File: src/rtl/ifid_hazard_ctrl.sv
// ifid_hazard_ctrl: front-end stall/flush sequencer for the PC and IF/ID buffer, with ID/EX bubbles.
// Optional perf counters are enabled with PIPE_PERF_EN. Revision 1.0.
`default_nettype none

module ifid_hazard_ctrl #(
   parameter int LU_CYC   = 1,
   parameter int IMEM_TMO = 255
) (
   input  logic        clk,
   input  logic        rst,
   input  logic [4:0]  id_rs,
   input  logic [4:0]  id_rt,
   input  logic        id_uses_rt,
   input  logic        ex_memread,
   input  logic [4:0]  ex_rt,
   input  logic        branch_taken,
   input  logic        imem_ready,
   input  logic        ext_hold,
   output logic        pc_we,
   output logic        ifid_we,
   output logic        ifid_flush,
   output logic        idex_bubble,
   output logic [1:0]  state,
   output logic        imem_err,
   output logic [31:0] stall_cycles,
   output logic [31:0] flush_count
);

   typedef enum logic [1:0] {
      S_RUN  = 2'd0,
      S_LU   = 2'd1,
      S_WAIT = 2'd2,
      S_HOLD = 2'd3
   } state_t;

   localparam logic [1:0] c_LU_INIT = 2'(LU_CYC - 1);
   localparam logic [7:0] c_TMO     = 8'(IMEM_TMO);

   state_t     r_state, w_next;
   logic [1:0] r_lu_cnt, w_lu_next;
   logic [7:0] r_wait_cnt, w_wait_next;
   logic       r_err, w_err_next;
   logic       w_hz, w_br;

   assign w_hz = ex_memread && (ex_rt != 5'd0) &&
                 ((ex_rt == id_rs) || (id_uses_rt && (ex_rt == id_rt)));

   always_comb begin
      pc_we       = 1'b1;
      ifid_we     = 1'b1;
      ifid_flush  = 1'b0;
      idex_bubble = 1'b0;
      w_next      = r_state;
      w_lu_next   = r_lu_cnt;
      w_wait_next = r_wait_cnt;
      w_err_next  = r_err;
      w_br        = 1'b0;
      if (rst) begin
         pc_we       = 1'b0;
         ifid_flush  = 1'b1;
         idex_bubble = 1'b1;
      end else if (branch_taken) begin
         ifid_flush  = 1'b1;
         idex_bubble = 1'b1;
         w_br        = 1'b1;
         w_next      = S_RUN;
         w_lu_next   = 2'd0;
         w_wait_next = 8'd0;
      end else if (ext_hold) begin
         pc_we       = 1'b0;
         ifid_we     = 1'b0;
         idex_bubble = 1'b1;
         w_next      = S_HOLD;
      end else if (r_state == S_LU) begin
         // Committed stall: hazard and imem status are ignored until the count runs out.
         pc_we       = 1'b0;
         ifid_we     = 1'b0;
         idex_bubble = 1'b1;
         w_lu_next   = r_lu_cnt - 2'd1;
         if (r_lu_cnt <= 2'd1)
            w_next = S_RUN;
      end else if (w_hz) begin
         pc_we       = 1'b0;
         ifid_we     = 1'b0;
         idex_bubble = 1'b1;
         w_lu_next   = c_LU_INIT;
         if (LU_CYC > 1)
            w_next = S_LU;
         else
            w_next = imem_ready ? S_RUN : S_WAIT;
      end else if (!imem_ready) begin
         pc_we      = 1'b0;
         ifid_flush = 1'b1;
         w_next     = S_WAIT;
         if (r_wait_cnt < c_TMO) begin
            w_wait_next = r_wait_cnt + 8'd1;
            if (r_wait_cnt + 8'd1 == c_TMO)
               w_err_next = 1'b1;
         end
      end else begin
         w_next      = S_RUN;
         w_wait_next = 8'd0;
      end
   end

   always_ff @(posedge clk) begin
      if (rst) begin
         r_state    <= S_RUN;
         r_lu_cnt   <= 2'd0;
         r_wait_cnt <= 8'd0;
         r_err      <= 1'b0;
      end else begin
         r_state    <= w_next;
         r_lu_cnt   <= w_lu_next;
         r_wait_cnt <= w_wait_next;
         r_err      <= w_err_next;
      end
   end

   assign state    = r_state;
   assign imem_err = r_err;

`ifdef PIPE_PERF_EN
   logic [31:0] r_stall_cycles, r_flush_count;

   always_ff @(posedge clk) begin
      if (rst) begin
         r_stall_cycles <= 32'd0;
         r_flush_count  <= 32'd0;
      end else begin
         if (!pc_we)
            r_stall_cycles <= r_stall_cycles + 32'd1;
         if (w_br)
            r_flush_count <= r_flush_count + 32'd1;
      end
   end

   assign stall_cycles = r_stall_cycles;
   assign flush_count  = r_flush_count;
`else
   assign stall_cycles = 32'd0;
   assign flush_count  = 32'd0;
`endif

endmodule

`default_nettype wire

File: config.mk
export PLATFORM = asap7
export DESIGN_NAME = ifid_hazard_ctrl
export DESIGN_NICKNAME = d
export VERILOG_FILES = /design/src/rtl/ifid_hazard_ctrl.sv
export SDC_FILE = /design/constraint.sdc
export NUM_CORES = 1
export LEC_CHECK = 0
export CAP_MARGIN = 20
export CORE_AREA = 0.8 0.8 8.9 10.6
export CORNER = BC
export CTS_CLUSTER_SIZE = 16
export DETAILED_ROUTE_END_ITERATION = 8
export DIE_AREA = 0 0 9.7 11.4
export DONT_BUFFER_PORTS = 1
export RECOVER_POWER = 100
export SETUP_SLACK_MARGIN = 5.0
export SLEW_MARGIN = 0
export SYNTH_ARGS = -nofsm -noshare
export SYNTH_HDL_FRONTEND = slang
export SYNTH_SLANG_ARGS = --single-unit
File: constraint.sdc
# times in ps, capacitances in fF
create_clock -name clk -period 410 [get_ports clk]
set_input_delay 82 -clock clk [delete_from_list [all_inputs] [get_ports clk]]
set_output_delay 82 -clock clk [all_outputs]
set_load 3 [all_outputs]
File: asap7_excerpts/config.mk
# Excerpt of asap7/config.mk
# A value set with ?= is a default, which the design's own settings replace.
export DONT_USE_CELLS          = *x1p*_ASAP7* *xp*_ASAP7*
export DONT_USE_CELLS          += SDF* ICG*
export IO_PLACER_H             ?= M4
export IO_PLACER_V             ?= M5
export PLACE_DENSITY ?= 0.60
export MIN_ROUTING_LAYER       ?= M2
export MIN_CLK_ROUTING_LAYER   ?= M4
export MAX_ROUTING_LAYER       ?= M7
File: asap7_excerpts/tech.lef
# Excerpt of asap7/lef/asap7_tech_1x_201209.lef
LAYER M1
  TYPE ROUTING ;
  DIRECTION VERTICAL ;
  PITCH 0.036 ;
  WIDTH 0.018 ;
END M1
LAYER M2
  TYPE ROUTING ;
  DIRECTION HORIZONTAL ;
  WIDTH 0.018 ;
  PITCH 0.045 0.036 ;
END M2
LAYER M3
  TYPE ROUTING ;
  DIRECTION VERTICAL ;
  PITCH 0.036 ;
  WIDTH 0.018 ;
END M3
LAYER M4
  TYPE ROUTING ;
  DIRECTION HORIZONTAL ;
  PITCH 0.048 ;
  WIDTH 0.024 ;
END M4
LAYER M5
  TYPE ROUTING ;
  DIRECTION VERTICAL ;
  PITCH 0.048 ;
  WIDTH 0.024 ;
END M5
LAYER M6
  TYPE ROUTING ;
  DIRECTION HORIZONTAL ;
  PITCH 0.064 ;
  WIDTH 0.032 ;
END M6
LAYER M7
  TYPE ROUTING ;
  DIRECTION VERTICAL ;
  PITCH 0.064 ;
  WIDTH 0.032 ;
  TYPE ROUTING ;
  DIRECTION VERTICAL ;
END M7
# Excerpt of asap7/lef/asap7sc7p5t_28_R_1x_220121a.lef
SITE asap7sc7p5t
  CLASS CORE ;
  SIZE 0.054 BY 0.270 ;
END asap7sc7p5t
File: asap7_excerpts/setRC.tcl
# Excerpt of asap7/setRC.tcl
# Resistance in kohm and capacitance in fF, per um of wire. Final timing uses extracted values instead.
set_layer_rc -layer M2 -resistance 4.62311E-02 -capacitance 1.84542E-01
set_layer_rc -layer M3 -resistance 3.63251E-02 -capacitance 1.53955E-01
set_layer_rc -layer M4 -resistance 2.03083E-02 -capacitance 1.89434E-01
set_layer_rc -layer M5 -resistance 1.93005E-02 -capacitance 1.71593E-01
set_layer_rc -layer M6 -resistance 1.18619E-02 -capacitance 1.76146E-01
set_layer_rc -layer M7 -resistance 1.25311E-02 -capacitance 1.47030E-01
set_wire_rc -signal -resistance 3.23151E-02 -capacitance 1.73323E-01
set_wire_rc -clock -resistance 5.13971E-02 -capacitance 1.44549E-01
File: asap7_excerpts/cells.lib
/* Excerpt of the cell library that the flow read, with its values unchanged. It holds, for a
   selection of cell families, the type with the most total area after synthesis (run 1). It also
   covers part of the worst setup path after layout (run 1). Some of that path's arcs have their
   delay table, with only the index points near the path's slews and loads. Where several tables fit
   an arc's edges, the slowest sets its delay; tables that set no delay on this path are left out.
   The other tables are samples, cut to their first index points. All files have the units and
   conditions of the first. Everything else is left out. */
/* asap7/lib/NLDM/asap7sc7p5t_AO_RVT_FF_nldm_211120.lib.gz */
library (asap7sc7p5t_AO_RVT_FF_nldm_211120) {
  delay_model : table_lookup;
  capacitive_load_unit (1,ff);
  leakage_power_unit : "1pW";
  time_unit : "1ps";
  voltage_unit : "1V";
  input_threshold_pct_fall : 50;
  input_threshold_pct_rise : 50;
  nom_temperature : 0;
  nom_voltage : 0.77;
  output_threshold_pct_fall : 50;
  output_threshold_pct_rise : 50;
  slew_lower_threshold_pct_fall : 10;
  slew_lower_threshold_pct_rise : 10;
  slew_upper_threshold_pct_fall : 90;
  slew_upper_threshold_pct_rise : 90;
  operating_conditions (PVT_0P77V_0C) {
    process : 1;
    temperature : 0;
    voltage : 0.77;
  }
  lu_table_template (delay_template_7x7_x1) {
    variable_1 : input_net_transition;
    variable_2 : total_output_net_capacitance;
  }
  cell (AO21x1_ASAP7_75t_R) {
    area : 0.08748;
    pin (Y) {
      direction : output;
      function : "(A1 * A2) + (B)";
      timing () {
        related_pin : "A2";
        timing_sense : positive_unate;
        timing_type : combinational;
        cell_fall (delay_template_7x7_x1) {
          index_1 ("20, 40");
          index_2 ("2.88, 5.76, 11.52");
          values ( \
            "23.4778, 30.3877, 43.7983", \
            "27.2584, 34.3194, 47.8001" \
          );
        }
      }
    }
    pin (A1) {
      direction : input;
      capacitance : 0.620008;
    }
    pin (A2) {
      direction : input;
      capacitance : 0.634173;
    }
    pin (B) {
      direction : input;
      capacitance : 0.634463;
    }
  }
  cell (AO221x1_ASAP7_75t_R) {
    area : 0.1458;
    pin (Y) {
      direction : output;
      function : "(A1 * A2) + (B1 * B2) + (C)";
      timing () {
        related_pin : "B1";
        timing_sense : positive_unate;
        timing_type : combinational;
        when : "(A1 * !A2 * B2 * !C)";
        cell_rise (delay_template_7x7_x1) {
          index_1 ("10, 20, 40");
          index_2 ("5.76, 11.52, 23.04");
          values ( \
            "33.3167, 48.5885, 78.8107", \
            "36.1227, 51.4039, 81.6317", \
            "40.4466, 55.7583, 85.9857" \
          );
        }
      }
    }
    pin (A1) {
      direction : input;
      capacitance : 0.524398;
    }
    pin (A2) {
      direction : input;
      capacitance : 0.490212;
    }
    pin (B1) {
      direction : input;
      capacitance : 0.570435;
    }
    pin (B2) {
      direction : input;
      capacitance : 0.537586;
    }
    pin (C) {
      direction : input;
      capacitance : 0.534412;
    }
  }
  cell (AO31x2_ASAP7_75t_R) {
    area : 0.23328;
    pin (Y) {
      direction : output;
      function : "(A1 * A2 * A3) + (B)";
      timing () {
        related_pin : "B";
        timing_sense : positive_unate;
        timing_type : combinational;
        when : "(A1 * A2 * !A3)";
        cell_rise (delay_template_7x7_x1) {
          index_1 ("10, 20");
          index_2 ("2.88, 5.76");
          values ( \
            "21.4982, 26.1829", \
            "24.4709, 29.1588" \
          );
        }
      }
    }
    pin (A1) {
      direction : input;
      capacitance : 1.23661;
    }
    pin (A2) {
      direction : input;
      capacitance : 1.15767;
    }
    pin (A3) {
      direction : input;
      capacitance : 1.1476;
    }
    pin (B) {
      direction : input;
      capacitance : 0.995971;
    }
  }
}
/* asap7/lib/NLDM/asap7sc7p5t_INVBUF_RVT_FF_nldm_220122.lib.gz */
library (asap7sc7p5t_INVBUF_RVT_FF_nldm_211120) {
  lu_table_template (delay_template_7x7_x1) {
    variable_1 : input_net_transition;
    variable_2 : total_output_net_capacitance;
  }
  power_lut_template (power_template_7x7_x1) {
    variable_1 : input_transition_time;
    variable_2 : total_output_net_capacitance;
  }
  cell (BUFx2_ASAP7_75t_R) {
    area : 0.0729;
    leakage_power () {
      value : 86.9786;
    }
    pin (Y) {
      direction : output;
      function : "A";
      internal_power () {
        related_pin : "A";
        rise_power (power_template_7x7_x1) {
          index_1 ("5, 10");
          index_2 ("1.44, 2.88, 5.76");
          values ( \
            "0.225307, 0.235589, 0.246502", \
            "0.218563, 0.227516, 0.237905" \
          );
        }
      }
    }
    pin (A) {
      direction : input;
      capacitance : 0.577042;
    }
  }
  cell (INVx1_ASAP7_75t_R) {
    area : 0.04374;
    pin (Y) {
      direction : output;
      function : "!A";
      timing () {
        related_pin : "A";
        timing_sense : negative_unate;
        timing_type : combinational;
        cell_fall (delay_template_7x7_x1) {
          index_1 ("40, 80, 160");
          index_2 ("1.44, 2.88, 5.76");
          values ( \
            "13.0167, 18.6943, 27.2499", \
            "16.525, 24.021, 35.6269", \
            "20.6049, 30.6629, 45.8437" \
          );
        }
      }
    }
    pin (A) {
      direction : input;
      capacitance : 0.683716;
    }
  }
}
/* asap7/lib/NLDM/asap7sc7p5t_SIMPLE_RVT_FF_nldm_211120.lib.gz */
library (asap7sc7p5t_SIMPLE_RVT_FF_nldm_250407) {
  lu_table_template (delay_template_7x7) {
    variable_1 : input_net_transition;
    variable_2 : total_output_net_capacitance;
  }
  cell (AND5x2_ASAP7_75t_R) {
    area : 0.2916;
    pin (Y) {
      direction : output;
      function : "(A * B * C * D * E)";
      timing () {
        related_pin : "C";
        timing_sense : positive_unate;
        timing_type : combinational;
        cell_rise (delay_template_7x7) {
          index_1 ("5, 10");
          index_2 ("5.76, 11.52, 23.04");
          values ( \
            "34.4806, 43.5791, 59.7537", \
            "35.4677, 44.536, 60.7113" \
          );
        }
      }
    }
    pin (A) {
      direction : input;
      capacitance : 1.08663;
    }
    pin (B) {
      direction : input;
      capacitance : 1.0386;
    }
    pin (C) {
      direction : input;
      capacitance : 1.07039;
    }
    pin (D) {
      direction : input;
      capacitance : 1.03709;
    }
    pin (E) {
      direction : input;
      capacitance : 1.02537;
    }
  }
  cell (XNOR2x2_ASAP7_75t_R) {
    area : 0.16038;
    cell_leakage_power : 154.365;
    leakage_power () {
      value : 154.365;
    }
    pin (Y) {
      direction : output;
      function : "(A * B) + (!A * !B)";
      timing () {
        related_pin : "A";
        timing_sense : non_unate;
        timing_type : combinational;
        cell_rise (delay_template_7x7) {
          index_1 ("5, 10, 20");
          index_2 ("1.44, 2.88");
          values ( \
            "20.7353, 23.0027", \
            "21.8907, 24.1635", \
            "23.9129, 26.1828" \
          );
        }
      }
    }
    pin (A) {
      direction : input;
      capacitance : 1.08224;
    }
    pin (B) {
      direction : input;
      capacitance : 1.01434;
    }
  }
}
/* asap7/lib/NLDM/asap7sc7p5t_SEQ_RVT_FF_nldm_220123.lib */
library (asap7sc7p5t_SEQ_RVT_FF_nldm_220123) {
  power_lut_template (passive_power_template_7x1) {
    variable_1 : input_transition_time;
  }
  cell (DFFHQNx1_ASAP7_75t_R) {
    area : 0.2916;
    leakage_power () {
      value : 150.698;
    }
    pin (QN) {
      direction : output;
      function : "IQN";
    }
    pin (CLK) {
      direction : input;
      capacitance : 0.52201;
      internal_power () {
        when : "(!D * !QN)";
        fall_power (passive_power_template_7x1) {
          index_1 ("5, 10");
          values ( \
            "0.729938, 0.724046" \
          );
        }
      }
    }
    pin (D) {
      direction : input;
      capacitance : 0.62135;
    }
    ff (IQN,IQNN) {
      clocked_on : "CLK";
      next_state : "!D";
    }
  }
}
* The excerpt's cells in the synthesized netlist (run 1)
Instances and area:
- BUFx2 | count 67, total area 4.884 µm²
- DFFHQNx1 | count 13, total area 3.791 µm²
- XNOR2x2 | count 6, total area 0.962 µm²
- INVx1 | count 14, total area 0.612 µm²
- AO221x1 | count 3, total area 0.437 µm²
- AO21x1 | count 4, total area 0.350 µm²
- AND5x2 | count 1, total area 0.292 µm²
- AO31x2 | count 1, total area 0.233 µm²
- other types (22) | count 69, total area 7.232 µm²
- total | count 178, total area 18.794 µm²

* Cell delays on the worst setup path of the routed design (run 1)
With extracted wires. A load is pins plus wire; the timer also models wire resistance, so a delay can differ from the table's value at that load.
Launch: kind in2out, input arrival 82.0 ps
Arc by arc:
- XNOR2x2 | pins A -> Y, transitions fall -> rise, input wire delay 0.2 ps, input transition 0.5 ps, fanout 1, load 1.22 fF, cell delay 19.3 ps
- AND5x2 | pins C -> Y, transitions rise -> rise, input wire delay 0.1 ps, input transition 8.2 ps, fanout 1, load 1.04 fF, cell delay 27.7 ps
- AO31x2 | pins B -> Y, transitions rise -> rise, input wire delay 0.1 ps, input transition 10.9 ps, fanout 3, load 2.91 fF, cell delay 21.7 ps
- AO221x1 | pins B1 -> Y, transitions rise -> rise, input wire delay 0.3 ps, input transition 14.2 ps, fanout 8, load 6.57 fF, cell delay 36.1 ps
- INVx1 | pins A -> Y, transitions rise -> fall, input wire delay 1.0 ps, input transition 45.2 ps, fanout 3, load 2.79 fF, cell delay 18.9 ps
- AO21x1 | pins A2 -> Y, transitions fall -> fall, input wire delay 0.2 ps, input transition 24.1 ps, fanout 1, load 3.20 fF, cell delay 24.9 ps
End of the path: data arrival time 232.7 ps, data required time 328.0 ps, slack 95.3 ps

==> impl_metrics.tcl, run 1 <==
set metrics [dict create \
    status "finished clean" \
    crit_type "in2out" \
    r2r-start "r_wait_cnt[0]$_SDFFE_PP0P_" \
    post-cts-setup-buffers 0 \
    synth-warning-count 1 \
    m2_usage_pct 6.93 \
    io_buffer_count 0 \
    antenna_left 0 \
    drt_iter0_markers 20 \
    yosysTopAreaCell "BUFx2" \
    viasPerCell 4.84 \
    synth_area_um2 18.8 \
    syn_inst 178 \
    finalHoldViolations 0 \
    dp_hpwl_um 282 \
    gp_congestion 0.522 \
    synth_seq_cells 13 \
    fin_worst_skew_ps 1.87 \
    tns_ps 0 \
    worst_hold_path.num_cells 1 \
    core-area_um2 78.2 \
    clkPwrFrac_pct 26.4 \
    gr-usage-m3_pct 5.79 \
    finalSetupViolations 0 \
    rsz0062_at_grt "no" \
    tightest_slew_ps 72.0 \
    slew_headroom_pct 77.5 \
    switching_share_pct 36.9 \
    root_buffer "BUFx2" \
    r2r_end "r_wait_cnt[1]$_SDFFE_PP0P_" \
    p_per_area_nw_per_um2 5970 \
    instances_no_fill 247 \
    cts_resized 0 \
    max_freq_mhz 3180 \
    period_minus_slack_ps 315 \
    final_nets 198 \
    hold_path_end "imem_err$_SDFFE_PP0P_" \
    overflow 0 \
    start_kind "input pin" \
    clk_pin_slew_worst_paths_ps 18 \
    grt_pass1_wl_um 525 \
    first_pass_iters 2 \
    share_comb_of_total_power_pct 29.8 \
    power.internal_mw 0.0705 \
    fp.dieH_um 11.4 \
    leakage_nw 8.49 \
    cts_tree "built" \
    yosys.cell_types.count 30 \
    min_path_type "reg2reg" \
    netSwitchingPower_mw 0.0413 \
    r2r_setup_slack_ps 217 \
    routed-via-count 1196 \
    worstPathArrival_ps 233 \
    drive_gt1_share_pct 16.0 \
    io_pins 93 \
    seqPwrFrac_pct 43.8 \
    grt_usage_pct 3.52 \
    insertion_delay_ps 31 \
    netlist.area_leader.share_pct 26.0 \
    wl_per_cell_um 1.31 \
    cts.sink_count 13 \
    max_cap_violations 0 \
    cts_htree_levels 1 \
    use_m4_pct 2.40 \
    fill_cells 377 \
    clk_path_buf_depth 2 \
    ir_drop_mv 0.844 \
    endpoint_kind "output pin" \
    syn2layout_area_growth_pct -0.390 \
    top_usage_layer "M2" \
    rows 36 \
    slew_violations 0 \
    start_util_pct 24.0 \
    finalCritPeriodShare_pct 76.8 \
    wirelength_um 324 \
    rr_worst_depth 6 \
    dieArea_um2 111 \
    grt_pass1_vias 1261 \
    synth_area_leaders "BUFx2 26%, DFFHQNx1 20%, XNOR2x2 5.1%" \
    dp.cells 243 \
    numCtsBuffers 3 \
    required_ps 328 \
    yosysSeqAreaShare_pct 20.2 \
    critPathMaxFanout 8 \
    syn_avg_cell_area_um2 0.106 \
    drc 0 \
    worstHoldStart "imem_err$_SDFFE_PP0P_" \
    antenna_cells 0 \
    fp.dieW_um 9.70 \
    postCtsHoldBufs 0 \
    grt_max_degree 12 \
]
## layout by cell type, fill, tap and decap left out, types with 2 or more instances in the layout
cell and count:
AND4x1 4, OR2x2 3, OA21x2 7, XNOR2x2 6
AO32x1 3, XNOR2x1 3, OR3x1 7, INVx1 15
NAND2x1 3, AOI21x1 6, AO21x1 4, OA211x2 2
OAI21x1 3, OR4x1 5, NOR2x1 9, TIELOx1 64
AO221x1 3, AND3x1 2, DFFHQNx1 13, AND2x2 3
BUFx2 4
## worst max-delay path by stage
stage                       endpoint     start  slack, ps
after floorplan                pc_we  ex_rt[3]        114
after global placement         pc_we  ex_rt[3]        103
after detailed placement       pc_we  ex_rt[3]        100
after CTS                      pc_we  ex_rt[3]        100
after global routing      ifid_flush  ex_rt[3]         90
final                     ifid_flush  ex_rt[3]         95
## power groups by stage
| stage | Combinational [mW] | Clock, mW | Sequential (mW) |
|---|---|---|---|
| after floorplan | 0.0479 | 0 | 0.0505 |
| after global placement | 0.0329 | 0 | 0.0508 |
| after detailed placement | 0.0331 | 0 | 0.0508 |
| after CTS | 0.0331 | 0.0298 | 0.0490 |
| after global routing | 0.0350 | 0.0314 | 0.0490 |
| final | 0.0333 | 0.0295 | 0.0490 |
## per-stage QoR
stage / hold slack [ps] / instance area, um^2 / utilization [%] / setup slack, ps / total power, mW
2_1_floorplan: 35.0 / 21.5 / - / 114 / 0.0984
3_3_place_gp: 36.0 / 18.4 / 23.6 / 103 / 0.0838
3_5_place_dp: 36.1 / 18.4 / 23.6 / 100 / 0.0839
4_1_cts: 36.2 / 18.7 / 24.0 / 100 / 0.112
5_1_grt: 38.4 / 18.7 / 23.9 / 89.9 / 0.115
6_report: 35.9 / 18.7 / 23.9 / 95.3 / 0.112
## sequential cells by signal (all words and copies together) (netlist names)
signal,count
state,2
r_lu_cnt,2
imem_err,1
r_wait_cnt,8
## kinds of logic (layout without fill, tap and decap cells)
| group | after synthesis | after routing | synth area share (%) |
|---|---|---|---|
| AOI/OAI and AO/OA | 31 | 31 | 19.9 |
| DFF | 13 | 13 | 20.2 |
| and+or+nand+nor | 38 | 38 | 19.6 |
| xor gates and xnor gates | 10 | 10 | 8.77 |
| buffers and inverters | 85 | 19 | 31.3 |
| other | 1 | 64 | 0.233 |
## metal layers
metal | routed length [um] | part of all wire [%] | vias up
M3 | 129 | 40 | 115
M7 | 0 | 0 | -
M2 | 124 | 38 | 591
M4 | 42 | 13 | 35
M5 | 28 | 8.6 | 0
M6 | 0 | 0 | 0
M1 | - | - | 455
## critical path, stage by stage
cell,delay [ps]
XNOR2x2,19
AND5x2,28
AO31x2,22
AO221x1,36
INVx1,19
AO21x1,25
## cell usage after synthesis
library cell	count
BUFx2	67
INVx1	14
DFFHQNx1	13
NOR2x1	9
OA21x2	7
OR3x1	7
AOI21x1	6
XNOR2x2	6
OR4x1	5
AND4x1	4
AO21x1	4
AND2x2	3
AO221x1	3
AO32x1	3
NAND2x1	3
OAI21x1	3
OR2x2	3
XNOR2x1	3
AND3x1	2
BUFx3	2
OA211x2	2
AND5x2	1
AO31x2	1
AOI211x1	1
AOI221x1	1
BUFx6f	1
INVx2	1
OR5x1	1
TIELOx1	1
XOR2x2	1
## cell type report
| type | count | area, um^2 | share of cell area, % |
|---|---|---|---|
| Clock buffer | 4 | 0.292 | 1.56 |
| Inverter | 15 | 0.656 | 3.50 |
| Multi-Input combinational cell | 79 | 9.08 | 48.5 |
| Sequential cell | 13 | 3.79 | 20.2 |
| Tap cell | 72 | 2.10 | 11.2 |
| Tie cell | 64 | 2.80 | 15.0 |
No activity file was read; power rests on OpenSTA's default activity.
==> run 2: changes to the inputs <==
clock period = 310 ps   (was 410 ps; I/O delays follow)
==> impl_metrics.tcl, run 2 (same netlist as run 1, synthesis figures left out) <==
set metrics [dict create \
    clk_path_buf_depth 2 \
    worst_hold_path.num_cells 1 \
    tightest_slew_ps 73.8 \
    overflow 0 \
    worstHoldStart "rst" \
    top_usage_layer "M2" \
    cts_htree_levels 1 \
    fin_worst_skew_ps 1.69 \
    instances_no_fill 247 \
    routed-via-count 1205 \
    grt_pass1_wl_um 528 \
    use_m4_pct 2.15 \
    fill_cells 386 \
    io_pins 93 \
    gp_congestion 0.522 \
    antenna_cells 0 \
    min_path_type "in2reg" \
    finalHoldViolations 0 \
    drt_iter0_markers 22 \
    worstPathArrival_ps 213 \
    hold_path_end "imem_err$_SDFFE_PP0P_" \
    period_minus_slack_ps 275 \
    regMostFlops "r_wait_cnt" \
    rsz0062_at_grt "no" \
    slew_headroom_pct 76.9 \
    final_nets 198 \
    numCtsBuffers 3 \
    io_buffer_count 0 \
    crit_type "in2out" \
    finalCritPeriodShare_pct 88.6 \
    gr-usage-m3_pct 6.15 \
    core-area_um2 78.2 \
    r2r_end "r_wait_cnt[1]$_SDFFE_PP0P_" \
    largest_reg_flops 8 \
    layout_common_cells "64 x TIELOx1, 15 x INVx1, 13 x DFFHQNx1, 9 x NOR2x1" \
    critPathMaxFanout 8 \
    post-cts-setup-buffers 0 \
    crit_chain "XNOR2x2 > AND5x2 > AO31x2 > AO221x1 > INVx1 > AO21x1" \
    r2r_setup_slack_ps 116 \
    finalSetupViolations 0 \
    cts.sink_count 13 \
    cts_resized 0 \
    fp.dieW_um 9.70 \
    leakage_nw 8.49 \
    r2r-start "r_wait_cnt[0]$_SDFFE_PP0P_" \
    drc 0 \
    fp.dieH_um 11.4 \
    insertion_delay_ps 31 \
    wirelength_um 324 \
    start_util_pct 24.0 \
    p_per_area_nw_per_um2 7890 \
    critPathBufInv 1 \
    syn2layout_area_growth_pct -0.390 \
    ir_drop_mv 1.06 \
    dp_hpwl_um 283 \
    root_buffer "BUFx2" \
    rr_worst_depth 6 \
    first_pass_iters 4 \
    grt_pass1_vias 1295 \
    max_freq_mhz 3640 \
    dieArea_um2 111 \
    grt_usage_pct 3.56 \
    dp.cells 243 \
    grt_max_degree 12 \
    drive_gt1_share_pct 16.0 \
    slew_violations 0 \
    required_ps 248 \
    fin_util_pct 23.9 \
    max_stage_delay_ps 36 \
    endpoint_kind "output pin" \
    max_cap_violations 0 \
    postCtsHoldBufs 0 \
    rows 36 \
    crit_family "compound AO/OA/AOI/OAI gates" \
    antenna_left 0 \
    viasPerCell 4.88 \
    cts_tree "built" \
    clk_pin_slew_worst_paths_ps 18 \
    m2_usage_pct 6.57 \
    start_kind "input pin" \
    layout_commonest_cell "TIELOx1" \
    status "finished clean" \
    tns_ps 0 \
    wl_per_cell_um 1.31 \
    slowest_stage "AO221x1" \
]
[run 2: cell counts in the layout (fill, tap and decap cells not counted)]
Identical to the previous run, type by type.
[run 2: how the worst max path moves through the flow]
stage	slack, ps	startpoint	cells past startpoint	endpoint
after floorplan	54	ex_rt[3]	7	pc_we
after global placement	43	ex_rt[3]	6	pc_we
after detailed placement	41	ex_rt[3]	6	pc_we
after CTS	41	ex_rt[3]	6	pc_we
after global routing	31	ex_rt[3]	6	ifid_flush
final	35	ex_rt[3]	6	ifid_flush
[run 2: area by class of cell]
class | instances | area (um^2) | area share (%)
Clock buffer | 4 | 0.292 | 1.56
Tap cell | 72 | 2.10 | 11.2
Multi-Input combinational cell | 79 | 9.08 | 48.5
Sequential cell | 13 | 3.79 | 20.2
Tie cell | 64 | 2.80 | 15.0
Inverter | 15 | 0.656 | 3.50
[run 2: layer usage]
| metal | vias to the layer above | wire length, um |
|---|---|---|
| M1 | 455 | - |
| M2 | 598 | 119 |
| M3 | 117 | 130 |
| M4 | 35 | 42 |
| M5 | 0 | 31 |
| M6 | 0 | 0 |
| M7 | - | 0 |
[run 2: power breakdown]
group          switching [mW]  leakage (nW)  internal (mW)  total (mW)
Sequential            0.00104          2.14         0.0638      0.0649
Clock                  0.0215         0.174         0.0172      0.0387
Combinational          0.0318          6.18         0.0123      0.0441
Total                  0.0544          8.49         0.0933       0.148
[run 2: stage by stage]
stage	total power, mW	hold slack (ps)	setup WS (ps)	area [um^2]
after detailed placement	0.111	36.1	40.9	18.4
after CTS	0.148	21.3	40.9	18.7
after global placement	0.111	36.0	42.6	18.4
after floorplan	0.130	35.0	53.6	21.5
final	0.148	22.1	35.3	18.7
after global routing	0.153	21.0	30.7	18.7
==> run 3: changes to the inputs <==
CORE_AREA = 0.8 0.8 7.6 9.2   (was 0.8 0.8 8.9 10.6)
DIE_AREA = 0 0 8.4 10   (was 0 0 9.7 11.4)
==> impl_metrics.tcl, run 3 (same netlist as run 1, synthesis figures left out) <==
set metrics [dict create \
    wl_per_cell_um 1.33 \
    antenna_cells 0 \
    dp_hpwl_um 269 \
    grt_usage_pct 4.64 \
    worstPathArrival_ps 211 \
    max_freq_mhz 3660 \
    layout_common_cells "64 x TIELOx1, 15 x INVx1, 13 x DFFHQNx1, 9 x NOR2x1" \
    seqPwrFrac_pct 44.1 \
    share_comb_of_total_power_pct 30.0 \
    tns_ps 0 \
    power.internal_mw 0.0933 \
    cts_htree_levels 1 \
    cts.sink_count 13 \
    dieArea_um2 84.0 \
    numCtsBuffers 3 \
    start_util_pct 33.3 \
    switching_share_pct 36.6 \
    grt_pass1_vias 1227 \
    slowest_stage "AO221x1" \
    grt_pass1_wl_um 506 \
    crit_chain "XNOR2x2 > AND5x2 > AO31x2 > AO221x1 > INVx1 > AO21x1" \
    fin_ws_ps 36.6 \
    root_buffer "BUFx2" \
    slew_headroom_pct 77.8 \
    r2r_end "r_wait_cnt[1]$_SDFFE_PP0P_" \
    antenna_left 0 \
    status "finished clean" \
    clk_pin_slew_worst_paths_ps 17 \
    largest_reg_flops 8 \
    netSwitchingPower_mw 0.0539 \
    crit_type "in2out" \
    insertion_delay_ps 31 \
    endpoint_kind "output pin" \
    overflow 0 \
    core-area_um2 56.5 \
    layout_commonest_cell "TIELOx1" \
    r2r_setup_slack_ps 116 \
    io_buffer_count 0 \
    critical_path_cell_count 6 \
    cts_tree "built" \
    finalSetupViolations 0 \
    leakage_nw 8.49 \
    rsz0062_at_grt "no" \
    viasPerCell 5.11 \
    period_minus_slack_ps 273 \
    cts_resized 0 \
    drc 0 \
    fp.dieW_um 8.40 \
    fill_cells 299 \
    wirelength_um 315 \
    critPathMaxFanout 8 \
    io_pins 93 \
    post-cts-setup-buffers 0 \
    postCtsHoldBufs 0 \
    drive_gt1_share_pct 16.0 \
    start_kind "input pin" \
    grt_max_degree 12 \
    syn2layout_area_growth_pct -1.94 \
    pre_cts_slack_ps 40.9 \
    fin_worst_skew_ps 1.98 \
    tightest_slew_ps 70.9 \
    drt_iter0_markers 22 \
    worst_hold_path.num_cells 1 \
    r2r-start "r_wait_cnt[0]$_SDFFE_PP0P_" \
    clkPwrFrac_pct 26.0 \
    first_pass_iters 3 \
    gp_congestion 0.520 \
    crit_family "compound AO/OA/AOI/OAI gates" \
    min_path_type "in2reg" \
    max_stage_delay_ps 36 \
    rr_worst_depth 6 \
    critPathBufInv 1 \
    rows 31 \
    ir_drop_mv 1.23 \
    required_ps 248 \
    regMostFlops "r_wait_cnt" \
    final_nets 198 \
    worstHoldStart "rst" \
    fp.dieH_um 10 \
    routed-via-count 1212 \
    p_per_area_nw_per_um2 7990 \
    finalHoldViolations 0 \
    hold_path_end "imem_err$_SDFFE_PP0P_" \
    slew_violations 0 \
    finalCritPeriodShare_pct 88.2 \
    max_cap_violations 0 \
    clk_path_buf_depth 2 \
]
run 3: cell counts in the layout (fill, tap and decap cells not counted):
No cell type changed its count.
run 3: power by group through the flow:
stage	combinational [mW]	sequential, mW	clock (mW)
2_1_floorplan	0.0634	0.0668	0
3_3_place_gp	0.0436	0.0673	0
3_5_place_dp	0.0438	0.0672	0
4_1_cts	0.0438	0.0649	0.0389
5_1_grt	0.0464	0.0649	0.0405
6_report	0.0441	0.0649	0.0382
run 3: per-layer routing:
layer,GRT usage [%],routed length [um]
M2,8.64,103
M3,7.63,123
M4,3.51,55
M5,3.52,32
M6,0,0
M7,0,0
run 3: cell type report:
type | count | area [um^2] | area share [%]
tap | 62 | 1.81 | 9.81
multi-input combinational | 79 | 9.08 | 49.3
tie | 64 | 2.80 | 15.2
sequential | 13 | 3.79 | 20.6
clock buffer | 4 | 0.292 | 1.58
inverter | 15 | 0.656 | 3.56
run 3: worst max path at each step:
stage / startpoint / to / slack (ps)
after detailed placement: ex_rt[3] / pc_we / 41
after global placement: ex_rt[3] / pc_we / 43
final: ex_rt[3] / ifid_flush / 37
after global routing: ex_rt[3] / ifid_flush / 31
after floorplan: ex_rt[3] / pc_we / 54
after CTS: ex_rt[3] / pc_we / 41
run 3: metrics by stage:
stage | instances | util (%) | hold WS (ps) | power [mW] | instance area [um^2]
after floorplan | 241 | - | 35.0 | 0.130 | 21.5
after global placement | 233 | 32.1 | 36.7 | 0.111 | 18.2
after detailed placement | 233 | 32.1 | 36.2 | 0.111 | 18.2
after CTS | 237 | 32.6 | 22.0 | 0.148 | 18.4
after global routing | 237 | 32.6 | 21.3 | 0.152 | 18.4
final | 237 | 32.6 | 22.7 | 0.147 | 18.4
